The PDK used here is IHP SG13G2 with a modified .lib file: the timing, capacitance and power values were changed, while the .lef, .gds and wire RC files are unchanged. All results below are for the modified .lib, and differ from what the original PDK gives.

### config.mk
export PLATFORM = ihp-sg13g2
export DESIGN_NAME = multi_tick_gen
export DESIGN_NICKNAME = d
export VERILOG_FILES = /design/src/rtl/multi_tick_gen_pkg.sv /design/src/rtl/multi_tick_gen_channel.sv /design/src/rtl/multi_tick_gen.sv
export SDC_FILE = /design/constraint.sdc
export NUM_CORES = 1
export LEC_CHECK = 0
export BUFFER_PORTS_ARGS = -buffer_cell sg13g2_buf_2
export CAP_MARGIN = 10
export CORE_MARGIN = 25
export CORE_UTILIZATION = 30
export CTS_CLUSTER_SIZE = 6
export DETAILED_ROUTE_END_ITERATION = 8
export GPL_TIMING_DRIVEN = 0
export LIB_FILES = /design/modified/sg13g2_stdcell_typ_1p20V_25C.lib
export PLACE_DENSITY = 0.55
export SYNTH_ARGS = -nofsm -noshare
export SYNTH_HDL_FRONTEND = slang
export SYNTH_HIERARCHICAL = 1
export SYNTH_SLANG_ARGS = --single-unit
### constraint.sdc
create_clock -name clock -period 1.6 [get_ports clock]
set_clock_uncertainty 0.15 [all_clocks]
set_input_delay 0.48 -clock clock [delete_from_list [all_inputs] [get_ports clock]]
set_output_delay 0.48 -clock clock [all_outputs]
set_load 0.05 [all_outputs]
### src/rtl/multi_tick_gen_pkg.sv
// Shared definitions for the multi-channel tick generator: channel mode
// encoding and the decode of the raw 2-bit mode field written by software.
package multi_tick_gen_pkg;

  typedef enum logic [1:0] {
    MODE_OFF      = 2'b00,
    MODE_PERIODIC = 2'b01,
    MODE_ONESHOT  = 2'b10
  } mode_t;

  // The reserved encoding 2'b11 collapses to OFF so it can never run a channel.
  function automatic mode_t decodeMode(input logic [1:0] rawMode);
    case (rawMode)
      2'b01:   return MODE_PERIODIC;
      2'b10:   return MODE_ONESHOT;
      default: return MODE_OFF;
    endcase
  endfunction

endpackage

### src/rtl/multi_tick_gen_channel.sv
// One tick channel: a down-counter reloaded from its divisor, plus the mode
// register that decides whether the channel free-runs, fires once, or idles.
module tick_gen_channel
  import multi_tick_gen_pkg::*;
#(
  parameter int N_BIT = 16
) (
  input  logic             clock,
  input  logic             reset_n,
  input  logic             i_enable,
  input  logic             i_load,
  input  logic [N_BIT-1:0] i_loadDiv,
  input  logic [1:0]       i_loadMode,
  input  logic             i_restart,
  output logic             o_tick,
  output logic             o_tickNext,
  output logic             o_active
);

  logic [N_BIT-1:0] r_count;
  logic [N_BIT-1:0] r_div;
  mode_t            r_mode;
  logic             r_tick;
  logic             r_active;

  logic [N_BIT-1:0] w_countNext;
  logic [N_BIT-1:0] w_divNext;
  mode_t            w_modeNext;
  logic             w_tickNext;
  logic             w_activeNext;

  always_ff @(posedge clock) begin
    if (!reset_n) begin
      r_count  <= '0;
      r_div    <= '0;
      r_mode   <= MODE_OFF;
      r_tick   <= 1'b0;
      r_active <= 1'b0;
    end else begin
      r_count  <= w_countNext;
      r_div    <= w_divNext;
      r_mode   <= w_modeNext;
      r_tick   <= w_tickNext;
      r_active <= w_activeNext;
    end
  end

  // A load beats a restart, and both beat counting; any of them drops the tick.
  always_comb begin
    w_countNext = r_count;
    w_divNext   = r_div;
    w_modeNext  = r_mode;
    w_tickNext  = 1'b0;
    if (i_load) begin
      w_divNext   = i_loadDiv;
      w_modeNext  = decodeMode(i_loadMode);
      w_countNext = i_loadDiv;
    end else if (r_mode != MODE_OFF) begin
      if (i_restart) begin
        w_countNext = r_div;
      end else if (i_enable) begin
        if (r_count == '0) begin
          w_tickNext = 1'b1;
          if (r_mode == MODE_PERIODIC) begin
            w_countNext = r_div;
          end else begin
            w_modeNext = MODE_OFF;
          end
        end else begin
          w_countNext = r_count - N_BIT'(1);
        end
      end
    end
    w_activeNext = (w_modeNext != MODE_OFF);
  end

  always_comb begin
    o_tick     = r_tick;
    o_tickNext = w_tickNext;
    o_active   = r_active;
  end

endmodule

### src/rtl/multi_tick_gen.sv
// Multi-channel programmable tick generator: decodes configuration writes to
// per-channel counters and merges their ticks into a single aligned strobe.
module multi_tick_gen
  import multi_tick_gen_pkg::*;
#(
  parameter int N_BIT    = 16,
  parameter int CHANNELS = 4,
  parameter int CH_BIT   = 2
) (
  input  logic                clock,
  input  logic                reset_n,
  input  logic                enable,
  input  logic                cfg_wr,
  input  logic [CH_BIT-1:0]   cfg_chan,
  input  logic [N_BIT-1:0]    cfg_div,
  input  logic [1:0]          cfg_mode,
  input  logic                sync_restart,
  output logic [CHANNELS-1:0] tick,
  output logic [CHANNELS-1:0] active,
  output logic                tick_any
);

  logic                w_chanValid;
  logic [CHANNELS-1:0] w_load;
  logic [CHANNELS-1:0] w_tickNext;
  logic                r_tickAny;

  // Channel numbers past the last built channel address nothing at all.
  assign w_chanValid = (32'(cfg_chan) < CHANNELS);

  genvar gi;
  generate
    for (gi = 0; gi < CHANNELS; gi++) begin : g_chan
      assign w_load[gi] = cfg_wr && w_chanValid && (cfg_chan == CH_BIT'(gi));

      tick_gen_channel #(
        .N_BIT(N_BIT)
      ) u_chan (
        .clock      (clock),
        .reset_n    (reset_n),
        .i_enable   (enable),
        .i_load     (w_load[gi]),
        .i_loadDiv  (cfg_div),
        .i_loadMode (cfg_mode),
        .i_restart  (sync_restart),
        .o_tick     (tick[gi]),
        .o_tickNext (w_tickNext[gi]),
        .o_active   (active[gi])
      );
    end
  endgenerate

  // Built from the channels' next-state ticks so it lands on the same cycle.
  always_ff @(posedge clock) begin
    if (!reset_n) begin
      r_tickAny <= 1'b0;
    end else begin
      r_tickAny <= |w_tickNext;
    end
  end

  assign tick_any = r_tickAny;

endmodule

### ihp-sg13g2_excerpts/config.mk
# Some lines of ihp-sg13g2/config.mk
# A value set with ?= is a default, which the design's own settings replace.
export DONT_USE_CELLS += \
sg13g2_lgcp_1 \
sg13g2_sighold \
sg13g2_slgcp_1 \
sg13g2_dfrbp_2
export IO_PLACER_V ?= Metal2
export IO_PLACER_H ?= Metal3
export CORE_MARGIN ?= 17.5
export PLACE_DENSITY ?= 0.65
export MIN_ROUTING_LAYER    ?= Metal2
export MAX_ROUTING_LAYER    ?= Metal5
### ihp-sg13g2_excerpts/tech.lef
# Some lines of ihp-sg13g2/lef/sg13g2_tech.lef
LAYER Metal1
  TYPE ROUTING ;
  DIRECTION HORIZONTAL ;
  PITCH 0.42 ;
  WIDTH 0.16 ;
END Metal1
LAYER Metal2
  TYPE ROUTING ;
  DIRECTION VERTICAL ;
  PITCH 0.48 ;
  WIDTH 0.20 ;
END Metal2
LAYER Metal3
  TYPE ROUTING ;
  DIRECTION HORIZONTAL ;
  PITCH 0.42 ;
  WIDTH 0.20 ;
END Metal3
LAYER Metal4
  TYPE ROUTING ;
  DIRECTION VERTICAL ;
  PITCH 0.48 ;
  WIDTH 0.20 ;
END Metal4
LAYER Metal5
  TYPE ROUTING ;
  DIRECTION HORIZONTAL ;
  PITCH 0.42 ;
  WIDTH 0.20 ;
END Metal5
# Some lines of ihp-sg13g2/lef/sg13g2_stdcell.lef
SITE CoreSite
  CLASS CORE ;
  SIZE 0.48 BY 3.78 ;
END CoreSite
### ihp-sg13g2_excerpts/setRC.tcl
# Some lines of ihp-sg13g2/setRC.tcl
# kohm/um and pF/um, for estimates until the routed wires are extracted.
set_layer_rc -layer Metal2 -resistance 2.53519E-03 -capacitance 1.69121E-04
set_layer_rc -layer Metal3 -resistance 1.54329E-03 -capacitance 1.82832E-04
set_layer_rc -layer Metal4 -resistance 6.31424E-04 -capacitance 1.66454E-04
set_layer_rc -layer Metal5 -resistance 6.84051E-04 -capacitance 8.57431E-05
set_wire_rc -signal -resistance 2.07259E-03 -capacitance 1.73072E-04
set_wire_rc -clock -resistance 2.48603E-03 -capacitance 1.44812E-04
### ihp-sg13g2_excerpts/modified/cells.lib
/* Modified .lib (not the original IHP SG13G2 values) */
/* Excerpt of the modified library that the flow read. It holds, for a selection of cell families,
   the type with the most instances after synthesis of the first run. It also covers part of the
   worst setup path after synthesis of the first run. Some of that path's arcs have their delay
   table, with only the index points near the path's slews and loads. The other tables are samples,
   cut to their first index points. Everything else is left out. */
/* /design/modified/sg13g2_stdcell_typ_1p20V_25C.lib (modified) */
library (sg13g2_stdcell_typ_1p20V_25C) {
  delay_model : table_lookup;
  capacitive_load_unit (1,pf);
  leakage_power_unit : "1pW";
  time_unit : "1ns";
  voltage_unit : "1V";
  input_threshold_pct_fall : 50;
  input_threshold_pct_rise : 50;
  nom_voltage : 1.2;
  output_threshold_pct_fall : 50;
  output_threshold_pct_rise : 50;
  slew_lower_threshold_pct_fall : 20;
  slew_lower_threshold_pct_rise : 20;
  slew_upper_threshold_pct_fall : 80;
  slew_upper_threshold_pct_rise : 80;
  power_lut_template (POWER_7x7ds1) {
    variable_1 : input_transition_time;
    variable_2 : total_output_net_capacitance;
  }
  lu_table_template (TIMING_DELAY_7x7ds1) {
    variable_1 : input_net_transition;
    variable_2 : total_output_net_capacitance;
  }
  power_lut_template (passive_POWER_7x1ds1) {
    variable_1 : input_transition_time;
  }
  cell (sg13g2_a21oi_1) {
    area : 9.072;
    cell_leakage_power : 149.965;
    pin (Y) {
      direction : "output";
      function : "!((A1*A2)+B1)";
      timing () {
        related_pin : "A2";
        timing_sense : negative_unate;
        timing_type : combinational;
        cell_rise (TIMING_DELAY_7x7ds1) {
          index_1 ("0.0186, 0.0966, 0.174");
          index_2 ("0.001, 0.0234, 0.039");
          values ( \
            "0.0489015, 0.165941, 0.24635", \
            "0.0739808, 0.195477, 0.276011", \
            "0.089121, 0.220254, 0.301563" \
          );
        }
      }
      internal_power () {
        related_pin : "B1";
        rise_power (POWER_7x7ds1) {
          index_1 ("0.0186, 0.0966");
          index_2 ("0.001, 0.0234");
          values ( \
            "0.00119058, 0.00142813", \
            "0.00115902, 0.00129601" \
          );
        }
      }
    }
    pin (A1) {
      direction : "input";
      capacitance : 0.00226044;
      rise_capacitance : 0.00223944;
      fall_capacitance : 0.00228144;
    }
    pin (A2) {
      direction : "input";
      capacitance : 0.00228712;
      rise_capacitance : 0.00232187;
      fall_capacitance : 0.00225237;
    }
    pin (B1) {
      direction : "input";
      capacitance : 0.00215872;
      rise_capacitance : 0.0022116;
      fall_capacitance : 0.00210584;
    }
  }
  cell (sg13g2_and2_1) {
    area : 9.072;
    cell_leakage_power : 141.738;
    pin (X) {
      direction : "output";
      function : "(A*B)";
      timing () {
        related_pin : "A";
        timing_sense : positive_unate;
        timing_type : combinational;
        cell_fall (TIMING_DELAY_7x7ds1) {
          index_1 ("0.0186, 0.0966, 0.174");
          index_2 ("0.001, 0.0234");
          values ( \
            "0.0343921, 0.0685018", \
            "0.0548619, 0.0898219", \
            "0.0676203, 0.103558" \
          );
        }
      }
    }
    pin (A) {
      direction : "input";
      capacitance : 0.00274596;
      rise_capacitance : 0.00274792;
      fall_capacitance : 0.002744;
    }
    pin (B) {
      direction : "input";
      capacitance : 0.00273901;
      rise_capacitance : 0.00279666;
      fall_capacitance : 0.00268136;
    }
  }
  cell (sg13g2_buf_1) {
    area : 7.2576;
    cell_leakage_power : 76.1187;
    pin (X) {
      direction : "output";
      function : "A";
    }
    pin (A) {
      direction : "input";
      capacitance : 0.00165227;
      rise_capacitance : 0.00167369;
      fall_capacitance : 0.00163086;
    }
  }
  cell (sg13g2_buf_8) {
    area : 23.5872;
    pin (X) {
      direction : "output";
      function : "A";
      timing () {
        related_pin : "A";
        timing_sense : positive_unate;
        timing_type : combinational;
        cell_rise (TIMING_DELAY_7x7ds1) {
          index_1 ("0.0186, 0.0966, 0.174");
          index_2 ("0.001, 0.1872");
          values ( \
            "0.0335222, 0.0772266", \
            "0.0562071, 0.100617", \
            "0.0709656, 0.116554" \
          );
        }
      }
    }
    pin (A) {
      direction : "input";
      capacitance : 0.00625302;
      rise_capacitance : 0.00635746;
      fall_capacitance : 0.00614859;
    }
  }
  cell (sg13g2_dfrbpq_1) {
    area : 48.9888;
    cell_leakage_power : 454.359;
    pin (Q) {
      direction : "output";
      function : "IQ";
      timing () {
        related_pin : "CLK";
        timing_sense : non_unate;
        timing_type : rising_edge;
        cell_rise (TIMING_DELAY_7x7ds1) {
          index_1 ("0.0186, 0.0966, 0.174");
          index_2 ("0.001, 0.0234");
          values ( \
            "0.0969134, 0.137365", \
            "0.120207, 0.161015", \
            "0.136122, 0.176855" \
          );
        }
      }
    }
    pin (CLK) {
      direction : "input";
      capacitance : 0.00240962;
      rise_capacitance : 0.00258333;
      fall_capacitance : 0.00220696;
      internal_power () {
        rise_power (passive_POWER_7x1ds1) {
          index_1 ("0.0186, 0.0966");
          values ( \
            "0.00718042, 0.00692933" \
          );
        }
      }
    }
    pin (D) {
      direction : "input";
      capacitance : 0.00123507;
      rise_capacitance : 0.00122629;
      fall_capacitance : 0.00124386;
    }
    pin (RESET_B) {
      direction : "input";
      capacitance : 0.00442539;
      rise_capacitance : 0.00443403;
      fall_capacitance : 0.00441819;
    }
    ff (IQ,IQN) {
      clear : "RESET_B'";
      clocked_on : "CLK";
      next_state : "D";
    }
  }
  cell (sg13g2_inv_1) {
    area : 5.4432;
    cell_leakage_power : 88.8345;
    pin (Y) {
      direction : "output";
      function : "!(A)";
      timing () {
        related_pin : "A";
        timing_sense : negative_unate;
        timing_type : combinational;
        cell_fall (TIMING_DELAY_7x7ds1) {
          index_1 ("0.0186, 0.0966");
          index_2 ("0.001, 0.0234");
          values ( \
            "0.0141175, 0.0512252", \
            "0.0281758, 0.0836735" \
          );
        }
      }
    }
    pin (A) {
      direction : "input";
      capacitance : 0.00312552;
      rise_capacitance : 0.00318193;
      fall_capacitance : 0.00306912;
    }
  }
  cell (sg13g2_mux2_1) {
    area : 18.144;
    cell_leakage_power : 224.168;
    pin (X) {
      direction : "output";
      function : "(!S*A0)+(S*A1)";
      timing () {
        related_pin : "A0";
        timing_sense : positive_unate;
        timing_type : combinational;
        cell_rise (TIMING_DELAY_7x7ds1) {
          index_1 ("0.0186, 0.0966");
          index_2 ("0.001, 0.0234, 0.039");
          values ( \
            "0.0645429, 0.122237, 0.158501", \
            "0.0935559, 0.151521, 0.187865" \
          );
        }
      }
    }
    pin (A0) {
      direction : "input";
      capacitance : 0.00214102;
      rise_capacitance : 0.00217372;
      fall_capacitance : 0.00210832;
    }
    pin (A1) {
      direction : "input";
      capacitance : 0.00222115;
      rise_capacitance : 0.00225371;
      fall_capacitance : 0.00218859;
    }
    pin (S) {
      direction : "input";
      capacitance : 0.00388874;
      rise_capacitance : 0.00392437;
      fall_capacitance : 0.0038531;
    }
  }
  cell (sg13g2_nand2_1) {
    area : 7.2576;
    cell_leakage_power : 59.3093;
    pin (Y) {
      direction : "output";
      function : "!(A*B)";
    }
    pin (A) {
      direction : "input";
      capacitance : 0.00230874;
      rise_capacitance : 0.00234211;
      fall_capacitance : 0.00227538;
    }
    pin (B) {
      direction : "input";
      capacitance : 0.0023825;
      rise_capacitance : 0.00247682;
      fall_capacitance : 0.00228816;
    }
  }
  cell (sg13g2_nand4_1) {
    area : 10.8864;
    pin (Y) {
      direction : "output";
      function : "!(A*B*C*D)";
      timing () {
        related_pin : "C";
        timing_sense : negative_unate;
        timing_type : combinational;
        cell_fall (TIMING_DELAY_7x7ds1) {
          index_1 ("0.0186, 0.0966, 0.174");
          index_2 ("0.001, 0.0234");
          values ( \
            "0.0657275, 0.213405", \
            "0.0870172, 0.238295", \
            "0.101893, 0.259931" \
          );
        }
      }
    }
    pin (A) {
      direction : "input";
      capacitance : 0.00229682;
      rise_capacitance : 0.00232198;
      fall_capacitance : 0.00227166;
    }
    pin (B) {
      direction : "input";
      capacitance : 0.00240827;
      rise_capacitance : 0.00248558;
      fall_capacitance : 0.00233095;
    }
    pin (C) {
      direction : "input";
      capacitance : 0.00242326;
      rise_capacitance : 0.00251074;
      fall_capacitance : 0.00233578;
    }
    pin (D) {
      direction : "input";
      capacitance : 0.00239947;
      rise_capacitance : 0.00249702;
      fall_capacitance : 0.00230194;
    }
  }
  cell (sg13g2_nor2_1) {
    area : 7.2576;
    cell_leakage_power : 76.2896;
    pin (Y) {
      direction : "output";
      function : "!(A+B)";
    }
    pin (A) {
      direction : "input";
      capacitance : 0.00291905;
      rise_capacitance : 0.00289169;
      fall_capacitance : 0.00294641;
    }
    pin (B) {
      direction : "input";
      capacitance : 0.0028023;
      rise_capacitance : 0.00287306;
      fall_capacitance : 0.00273153;
    }
  }
  cell (sg13g2_nor3_1) {
    area : 9.072;
    pin (Y) {
      direction : "output";
      function : "!(A+B+C)";
      timing () {
        related_pin : "A";
        timing_sense : negative_unate;
        timing_type : combinational;
        cell_rise (TIMING_DELAY_7x7ds1) {
          index_1 ("0.0186, 0.0966");
          index_2 ("0.001, 0.0234");
          values ( \
            "0.0598779, 0.21497", \
            "0.0798252, 0.236328" \
          );
        }
      }
    }
    pin (A) {
      direction : "input";
      capacitance : 0.00289054;
      rise_capacitance : 0.00285132;
      fall_capacitance : 0.00292975;
    }
    pin (B) {
      direction : "input";
      capacitance : 0.00290137;
      rise_capacitance : 0.00289214;
      fall_capacitance : 0.0029106;
    }
    pin (C) {
      direction : "input";
      capacitance : 0.00278281;
      rise_capacitance : 0.00285713;
      fall_capacitance : 0.00270849;
    }
  }
  cell (sg13g2_o21ai_1) {
    area : 9.072;
    cell_leakage_power : 97.5128;
    pin (Y) {
      direction : "output";
      function : "!((A1+A2)*B1)";
      timing () {
        related_pin : "A1";
        timing_sense : negative_unate;
        timing_type : combinational;
        cell_rise (TIMING_DELAY_7x7ds1) {
          index_1 ("0.0186, 0.0966, 0.174");
          index_2 ("0.001, 0.0234, 0.039");
          values ( \
            "0.0621626, 0.207973, 0.307815", \
            "0.0886739, 0.23811, 0.338215", \
            "0.105912, 0.263901, 0.364373" \
          );
        }
      }
      internal_power () {
        related_pin : "B1";
        rise_power (POWER_7x7ds1) {
          index_1 ("0.0186, 0.0966, 0.174");
          index_2 ("0.001, 0.0234, 0.039");
          values ( \
            "0.00100116, 0.00130476, 0.00130026", \
            "0.000910496, 0.00116523, 0.00118827", \
            "0.000998151, 0.00107972, 0.00116032" \
          );
        }
      }
    }
    pin (A1) {
      direction : "input";
      capacitance : 0.00246123;
      rise_capacitance : 0.00252885;
      fall_capacitance : 0.00239361;
    }
    pin (A2) {
      direction : "input";
      capacitance : 0.00243864;
      rise_capacitance : 0.0025751;
      fall_capacitance : 0.00230217;
    }
    pin (B1) {
      direction : "input";
      capacitance : 0.00234303;
      rise_capacitance : 0.00240872;
      fall_capacitance : 0.00227734;
    }
  }
  cell (sg13g2_or3_1) {
    area : 12.7008;
    cell_leakage_power : 169.473;
    pin (X) {
      direction : "output";
      function : "(A+B+C)";
      timing () {
        related_pin : "A";
        timing_sense : positive_unate;
        timing_type : combinational;
        cell_rise (TIMING_DELAY_7x7ds1) {
          index_1 ("0.0186, 0.0966, 0.174");
          index_2 ("0.001, 0.0234");
          values ( \
            "0.0361516, 0.0740303", \
            "0.0590475, 0.0971471", \
            "0.0746138, 0.113325" \
          );
        }
      }
    }
    pin (A) {
      direction : "input";
      capacitance : 0.00236075;
      rise_capacitance : 0.00237038;
      fall_capacitance : 0.00235113;
    }
    pin (B) {
      direction : "input";
      capacitance : 0.00230014;
      rise_capacitance : 0.00233359;
      fall_capacitance : 0.0022667;
    }
    pin (C) {
      direction : "input";
      capacitance : 0.0021868;
      rise_capacitance : 0.00227444;
      fall_capacitance : 0.00209917;
    }
  }
  cell (sg13g2_tiehi) {
    area : 7.2576;
    cell_leakage_power : 46.4529;
    pin (L_HI) {
      direction : "output";
      function : "1";
    }
  }
  cell (sg13g2_xnor2_1) {
    area : 14.5152;
    cell_leakage_power : 245.406;
    pin (Y) {
      direction : "output";
      function : "!(A^B)";
      timing () {
        related_pin : "A";
        timing_sense : non_unate;
        timing_type : combinational;
        cell_rise (TIMING_DELAY_7x7ds1) {
          index_1 ("0.0186, 0.0966, 0.174");
          index_2 ("0.001, 0.0234, 0.039");
          values ( \
            "0.0337256, 0.115577, 0.171335", \
            "0.0508014, 0.135521, 0.191505", \
            "0.0614093, 0.152748, 0.209215" \
          );
        }
      }
    }
    pin (A) {
      direction : "input";
      capacitance : 0.00449743;
      rise_capacitance : 0.00452398;
      fall_capacitance : 0.00447088;
    }
    pin (B) {
      direction : "input";
      capacitance : 0.00407065;
      rise_capacitance : 0.00408769;
      fall_capacitance : 0.00405361;
    }
  }
}
Results with the modified .lib:
==> Use of the excerpt's cells after synthesis of the first run <==
{ "synth_cells_by_type": {"columns": ["cell", "count", "area_um2"], "rows": [
  ["a21oi_1", 160, 1451.5],
  ["dfrbpq_1", 145, 7103.4],
  ["nand2_1", 124, 899.9],
  ["o21ai_1", 100, 907.2],
  ["nor2_1", 60, 435.5],
  ["and2_1", 48, 435.5],
  ["inv_1", 42, 228.6],
  ["buf_1", 36, 261.3],
  ["buf_8", 28, 660.4],
  ["nor3_1", 26, 235.9],
  ["xnor2_1", 24, 348.4],
  ["mux2_1", 20, 362.9],
  ["nand4_1", 12, 130.6],
  ["or3_1", 8, 101.6],
  ["tiehi", 5, 36.3],
  ["types not in the excerpt (15)", 196, 2465.2],
  ["all cells", 1034, 16064.1]
]} }

==> Cell delays on the worst setup path before layout of the first run <==
OpenSTA, ideal clock, no wires.
{ "synth_path_start": {"path_type": "input to register", "port_arrival_ns": 0.4800} }
{ "synth_arcs": {"columns": ["cell", "pins", "edge_in_out", "input_slew_ns", "load_pF", "arc_delay_ns", "t_out_ns"], "rows": [
  ["inv_1", "A -> Y", "rise -> fall", 0.0000, 0.0057, 0.0176, 0.4976],
  ["nor3_1", "A -> Y", "fall -> rise", 0.0145, 0.0060, 0.0934, 0.5910],
  ["inv_1", "A -> Y", "rise -> fall", 0.0884, 0.0130, 0.0553, 0.6463],
  ["and2_1", "A -> X", "fall -> fall", 0.0409, 0.0043, 0.0454, 0.6917],
  ["a21oi_1", "A2 -> Y", "fall -> rise", 0.0153, 0.0064, 0.0758, 0.7675],
  ["buf_8", "A -> X", "rise -> rise", 0.0707, 0.0281, 0.0551, 0.8226],
  ["buf_1", "A -> X", "rise -> rise", 0.0178, 0.0265, 0.0742, 0.8967],
  ["nand4_1", "C -> Y", "rise -> fall", 0.0697, 0.0023, 0.0882, 0.9850],
  ["nand3_1", "A -> Y", "fall -> rise", 0.0585, 0.0012, 0.0319, 1.0169]
]} }
{ "synth_capture": {"t_arrival_ns": 1.0169, "required_time_ns": 1.3774, "setup_slack_ns": 0.3605} }

Results with the modified .lib:
==> results of run 1 <==
-- placed cells by master, fill, tap and decap left out, types with 19 or more instances in the layout --
cell,synthesis,layout
a221oi_1,24,24
xor2_1,20,20
o21ai_1,100,100
buf_8,28,61
nor4_1,20,20
dfrbpq_1,145,145
buf_16,4,20
xnor2_1,24,24
buf_2,0,33
nand3_1,24,24
buf_1,36,105
a21oi_1,160,160
and2_1,48,48
inv_1,42,42
buf_4,4,19
nor2b_1,21,21
tiehi,5,145
nor3_1,26,26
mux2_1,20,20
nor2_1,60,60
nand2_1,124,124
-- synth_stat cells (20+ instances only) --
master | instances | area, µm²
nor2_1 | 60 | 435
buf_8 | 28 | 660
xnor2_1 | 24 | 348
inv_1 | 42 | 229
dfrbpq_1 | 145 | 7100
buf_1 | 36 | 261
nand3_1 | 24 | 218
a21oi_1 | 160 | 1450
o21ai_1 | 100 | 907
nor2b_1 | 21 | 191
mux2_1 | 20 | 363
nor3_1 | 26 | 236
nand2_1 | 124 | 900
and2_1 | 48 | 435
xor2_1 | 20 | 290
nor4_1 | 20 | 218
a221oi_1 | 24 | 348
-- metrics by stage --
stage | utilization [%] | power [mW] | setup slack (ns)
3_5_place_dp | 34.1 | 4.65 | -0.0949
5_1_grt | 37.4 | 9.44 | 0.0242
4_1_cts | 37.4 | 9.06 | 0.111
3_3_place_gp | 33.2 | 4.60 | 0.0133
6_report | 37.4 | 9.05 | 0.0946
2_1_floorplan | - | 4.26 | 0.360
-- state kept, by name, summed over array words and instances (netlist names) --
register	cells
g_chan.u_chan/o_tick	4
g_chan.u_chan/o_active	4
tick_any	1
g_chan.u_chan/r_mode	8
g_chan.u_chan/r_div	64
g_chan.u_chan/r_count	64
-- worst max-delay path by stage --
stage	startpoint	end	slack, ns	depth (start not counted)
after floorplan	cfg_chan[1]	g_chan[2].u_chan/r_count[1]	0.36	9
after global placement	cfg_wr	tick_any	0.01	8
after detailed placement	cfg_wr	g_chan[0].u_chan/r_count[1]	-0.09	13
after CTS	cfg_wr	g_chan[0].u_chan/r_count[1]	0.11	13
after global routing	g_chan[0].u_chan/r_count[9]	tick_any	0.02	7
final	cfg_wr	tick_any	0.09	10
-- worst reg2reg max path, stage by stage, from the launching register on --
cell      delay [ns]
dfrbpq_1        0.13
nor4_1          0.14
nand3_1         0.18
nor2_1          0.15
nand2_1         0.08
nor4_1          0.43
nor4_2          0.10
nor2b_1         0.04
-- cells by family after synthesis --
logic type                count (synthesis)  share of synthesized area [%]
DFF                                     145                           44.2
AOI/OAI and AO/OA                       312                           18.9
xor gates and xnor gates                 44                           3.98
muxes                                    20                           2.26
and+or+nand+nor                         394                           21.8
buffers and inverters                   114                           8.65
other                                     5                          0.226
-- layer usage --
metal,up-vias,wire (µm)
Metal1,4191,-
Metal2,3770,19700
Metal3,213,18600
Metal4,0,1500
Metal5,-,0
-- report_power, final --
| group | switching [mW] | internal [mW] | total (mW) |
|---|---|---|---|
| combinational | 0.728 | 0.493 | 1.22 |
| clock | 1.20 | 3.19 | 4.39 |
| sequential | 0.0950 | 3.35 | 3.44 |
-- timing repair --
action,CTS,global route
resized for setup,0,1
endpoints found under the setup margin,0,1
hold buffers,0,0
setup buffers,0,0
-- final cells by class --
type,instances,area [µm²]
Timing Repair Buffer,102,800
Sequential cell,145,7100
Multi-Input combinational cell,770,7540
Clock buffer,64,1720
Buffer,72,1160
Tie cell,145,1050
Fill cell,3392,32800
Inverter,42,229
==> results.json, run 1 <==
{
  "ys_seq_area_share_pct": 44.2,
  "finalNetCount": 1352,
  "n_antenna_cell": 0,
  "timing.critical_path.arrival_ns": 1.46,
  "initial_utilization_pct": 30.7,
  "stdcell_area_mm2": 0.0196,
  "grt.metal4_usage_pct": 0.239,
  "layout_min_cycle_time_ns": 1.51,
  "max_cap_viol_count": 0,
  "report.final.setup_viol": 0,
  "drt_iter0_markers": 446,
  "worst_r2r_path_depth": 7,
  "top_reg_cell_synth": "dfrbpq_1",
  "rr_startpoint": "g_chan[0].u_chan/r_count[9]",
  "worstPathBufferInverterCount": 6,
  "setup.reg_to_reg.worst_slack_ns": 0.13,
  "whs_path_depth": 2,
  "die_h_um": 281,
  "power.density_cell_area_mw_per_mm2": 462,
  "global_route_metal2_utilization_pct": 15.3,
  "netlist_area_mm2": 0.0161,
  "cts_tree": "built",
  "fraction_of_layout_instances_using_a_drive_strength_above_1_pct": 10.6,
  "gpl.final_weighted_congestion": 0.462,
  "cpMaxStageDelayCell": "nor4_1",
  "holdCritPathClass": "reg -> reg",
  "timing.critical_path.fanout_max": 8,
  "critical_path.startpoint_type": "input port",
  "worst_path_largest_cell_delay_ns": 0.45,
  "violated_checks": "max-fanout violations",
  "worstReg2RegEnd": "tick_any",
  "worst_slew_pin_slew_ns": 0.520,
  "synth-seq-cells": 145,
  "global_route.usage.metal3_pct": 11.3,
  "cts_made_buffers": 49,
  "synth_cell_types": 30,
  "core_region_area_mm2": 0.0524,
  "hold_slack_ns": 0.0419,
  "drc_violations": 0,
  "final_wirelength_um": 39900,
  "grt_first_pass_wirelength_um": 60200,
  "path_cells": "buf_2, inv_1, nor3_1, buf_4, buf_1, buf_1, buf_1, nor4_1, nor4_2, nor2b_1",
  "dr_total_vias": 8174,
  "worst_ep_required_time_ns": 1.56,
  "globalRoute.busiestLayer": "Metal2",
  "hold_end": "g_chan[2].u_chan/r_div[0]",
  "timing_max_transition_violations_final": 0,
  "cp-end-kind": "flip-flop",
  "detail-route-antenna-nets": 0,
  "static_leakage_nw": 1730,
  "clk_latency_ns": 0.18,
  "place_inst": 1276,
  "post_synth_inst_count": 1034,
  "rsz0062_at_grt": "no",
  "first_pass_detailed_route_iteration_total": 4,
  "dpl-instance-area_mm2": 0.0179,
  "grt_start_max_net_pins": 17,
  "setup_total_negative_slack_ns": 0,
  "timing.fmax_mhz": 664,
  "post-route-period-util_pct": 94.1,
  "max-clock-path-buffers": 3,
  "post-dp-hpwl_um": 29300,
  "placementRows": 60,
  "areaGrowthSynthToFinish_pct": 22.0,
  "cpLargestDelayFamily": "simple AND/OR/NAND/NOR gates",
  "gr-total-overflow": 0,
  "max_fanout_violation_count": 1,
  "clock_sink_count": 145,
  "power.ir.vdd_worst_uv": 13700,
  "max_slew_margin_pct": 79.3,
  "hold_violations": 0,
  "post_synth.cell_area_avg_um2": 15.5,
  "hold_start": "g_chan[2].u_chan/r_div[0]",
  "fp.dieW_um": 281,
  "port-buffer-count": 32,
  "cts_root_buffer": "buf_8",
  "vias_in_the_first_global_route": 8329,
  "criticalPathCategory": "in -> reg",
  "routed_wire_length_per_instance_um": 29.7,
  "ys_warn_count": 7,
  "pin_count": 34,
  "die_area_mm2": 0.0792,
  "well_tap_count": 0,
  "final_cell_count_no_fill": 1340,
  "route.detailed.vias_per_inst": 6.10,
  "grt_util_all_layers_pct": 6.62,
  "clock_transition_at_the_register_clock_pins_on_the_worst_setup_and_hold_paths_after_cts_ns": 0.01,
  "clock_tree.htree_level_count": 5,
  "critical-path-top-cell-by-count": "buf_1",
  "run_status": "finished with violations",
  "antenna_found_initial": 0
}
Note: power is estimated with default switching activity, not from simulation.
==> run 2, diff against run 1 <==
--- a/config.mk
+++ b/config.mk
@@ -8,12 +8,12 @@
 export BUFFER_PORTS_ARGS = -buffer_cell sg13g2_buf_2
 export CAP_MARGIN = 10
 export CORE_MARGIN = 25
-export CORE_UTILIZATION = 30
+export CORE_UTILIZATION = 55
 export CTS_CLUSTER_SIZE = 6
 export DETAILED_ROUTE_END_ITERATION = 8
 export GPL_TIMING_DRIVEN = 0
 export LIB_FILES = /design/modified/sg13g2_stdcell_typ_1p20V_25C.lib
-export PLACE_DENSITY = 0.55
+export PLACE_DENSITY = 0.84
 export SYNTH_ARGS = -nofsm -noshare
 export SYNTH_HDL_FRONTEND = slang
 export SYNTH_HIERARCHICAL = 1
Results with the modified .lib:
==> run 2 against run 1 <==
  * The flow still finishes with violations (max-fanout violations)
  * Non-clock buffer count unchanged
  * Fmax shrank 1.1%
  * Global-route usage rose by 3.6 points
  * Sequential power barely moved
  * Via count increased by 4.9%
  * Cell count unchanged
  * Hold slack better by 0.0013 ns
  * Critical path type unchanged
  * Critical endpoint is now g_chan[2].u_chan/r_count[1]
  * Largest power group unchanged
==> results.json, run 2 (synthesized netlist as in run 1, its figures left out) <==
{
  "final_wirelength_um": 37700,
  "worst_r2r_path_depth": 7,
  "biggest_registers_after_layout": "g_chan.u_chan/r_count x64, g_chan.u_chan/r_div x64, g_chan.u_chan/r_mode x8",
  "hold_end": "g_chan[2].u_chan/r_div[0]",
  "detail-route-antenna-nets": 0,
  "worst_ep_required_time_ns": 1.56,
  "final_cell_mix": "160 x a21oi_1, 145 x dfrbpq_1, 145 x tiehi, 124 x nand2_1, 104 x buf_1",
  "fin_ws_ns": 0.0780,
  "final_cell_count_no_fill": 1340,
  "layout_min_cycle_time_ns": 1.52,
  "routed_wire_length_per_instance_um": 28.1,
  "die_h_um": 221,
  "clock_sink_count": 145,
  "grt_start_max_net_pins": 17,
  "setup.reg_to_reg.worst_slack_ns": 0.18,
  "drc_violations": 0,
  "max_cap_viol_count": 0,
  "power.ir.vdd_worst_uv": 18400,
  "critical_path.startpoint_type": "input port",
  "max-clock-path-buffers": 3,
  "areaGrowthSynthToFinish_pct": 22.1,
  "gpl.final_weighted_congestion": 0.474,
  "power.density_cell_area_mw_per_mm2": 460,
  "timing.critical_path.arrival_ns": 1.48,
  "die_area_mm2": 0.0488,
  "static_leakage_nw": 558,
  "cts_made_buffers": 49,
  "max_fanout_violation_count": 1,
  "rr_startpoint": "g_chan[2].u_chan/r_count[10]",
  "clock_tree.htree_level_count": 5,
  "gr-total-overflow": 0,
  "grt_first_pass_wirelength_um": 57300,
  "place_inst": 1276,
  "max_slew_margin_pct": 83.2,
  "dr_total_vias": 8578,
  "hold_slack_ns": 0.0432,
  "preCtsSetupSlack_ns": -0.201,
  "criticalPathCategory": "in -> reg",
  "cts_tree": "built",
  "post-dp-hpwl_um": 27000,
  "clk_latency_ns": 0.19,
  "metal2Wirelength_um": 18800,
  "timing.critical_path.fanout_max": 8,
  "drt_iter0_markers": 710,
  "report.final.setup_viol": 0,
  "vias_in_the_first_global_route": 8263,
  "clock_transition_at_the_register_clock_pins_on_the_worst_setup_and_hold_paths_after_cts_ns": 0.02,
  "cp-end-kind": "flip-flop",
  "antenna_found_initial": 0,
  "initial_utilization_pct": 56.7,
  "n_antenna_cell": 0,
  "hold_start": "g_chan[2].u_chan/r_div[0]",
  "first_pass_detailed_route_iteration_total": 5,
  "post-route-period-util_pct": 95.1,
  "violated_checks": "max-fanout violations",
  "routed-wl-metal4_um": 2640,
  "port-buffer-count": 32,
  "worst_slew_pin_slew_ns": 0.422,
  "cts_hold_repair.buffers": 0,
  "dr_wl_metal3_um": 16100,
  "worstReg2RegEnd": "tick_any",
  "grt_util_all_layers_pct": 10.3,
  "timing.fmax_mhz": 657,
  "hold_violations": 0,
  "core_region_area_mm2": 0.0283,
  "holdCritPathClass": "reg -> reg",
  "run_status": "finished with violations",
  "fp.dieW_um": 221,
  "fraction_of_layout_instances_using_a_drive_strength_above_1_pct": 10.8,
  "layout_commonest_cell": "a21oi_1",
  "well_tap_count": 0,
  "timing_max_transition_violations_final": 0,
  "pin_count": 34,
  "cts_root_buffer": "buf_8",
  "finalNetCount": 1352,
  "layout.filler_cells": 1361,
  "whs_path_depth": 2,
  "placementRows": 44,
  "route.detailed.vias_per_inst": 6.40,
  "rsz0062_at_grt": "no"
}
[run 2: worst max-delay path by stage]
stage	from	to	slack (ns)	cells after the start
after detailed placement	cfg_chan[1]	g_chan[2].u_chan/r_count[1]	-0.20	13
after global placement	cfg_chan[1]	g_chan[2].u_chan/r_count[1]	0.05	10
final	cfg_wr	g_chan[2].u_chan/r_count[1]	0.08	13
after floorplan	cfg_chan[1]	g_chan[2].u_chan/r_count[1]	0.36	9
after CTS	cfg_wr	g_chan[0].u_chan/r_count[6]	0.03	13
after global routing	cfg_wr	g_chan[2].u_chan/r_count[3]	0.02	13
[run 2: final cells by class]
class / count / area [µm²] / area share [%]
Buffer: 72 / 1160 / 5.92
Clock buffer: 64 / 1720 / 8.78
Multi-Input combinational cell: 770 / 7550 / 38.5
Timing Repair Buffer: 102 / 802 / 4.09
Tie cell: 145 / 1050 / 5.36
Sequential cell: 145 / 7100 / 36.2
Inverter: 42 / 229 / 1.17
[run 2: metrics by stage]
step                      utilization [%]  total power [mW]  TNS, ns  area [µm²]
after floorplan                         -              4.26        0       17100
after global placement               61.3              4.54        0       17400
after detailed placement             63.1              4.63    -3.93       17900
after CTS                            69.2              8.98        0       19600
after global routing                 69.2              9.35        0       19600
final                                69.2              9.02        0       19600
[run 2: worst max-delay path: stages]
cell	delay [ns]
buf_2	0.04
inv_1	0.04
nor3_2	0.11
buf_4	0.08
buf_1	0.11
nor2_1	0.06
a21oi_1	0.09
buf_8	0.06
buf_1	0.10
buf_1	0.09
buf_2	0.08
nand4_1	0.09
nand3_1	0.04
[run 2: timing repair]
item / 4_1_cts / 5_1_grt
setup endpoints to repair: 1 / 9
pin swaps: 0 / 0
setup buffers: 0 / 0
endpoints found under the hold margin: 0 / 0
resized for setup: 1 / 3
[run 2: where the power goes]
group | internal, mW | switching (mW)
Combinational | 0.494 | 0.745
Sequential | 3.35 | 0.0986
Clock | 3.19 | 1.15
[run 2: layer usage]
| metal | vias to the layer above | track usage, % | share of wire (%) |
|---|---|---|---|
| Metal5 | - | 0 | 0.28 |
| Metal2 | 3933 | 25.6 | 50 |
| Metal1 | 4185 | - | - |
| Metal3 | 445 | 16.0 | 43 |
| Metal4 | 15 | 0.462 | 7.0 |
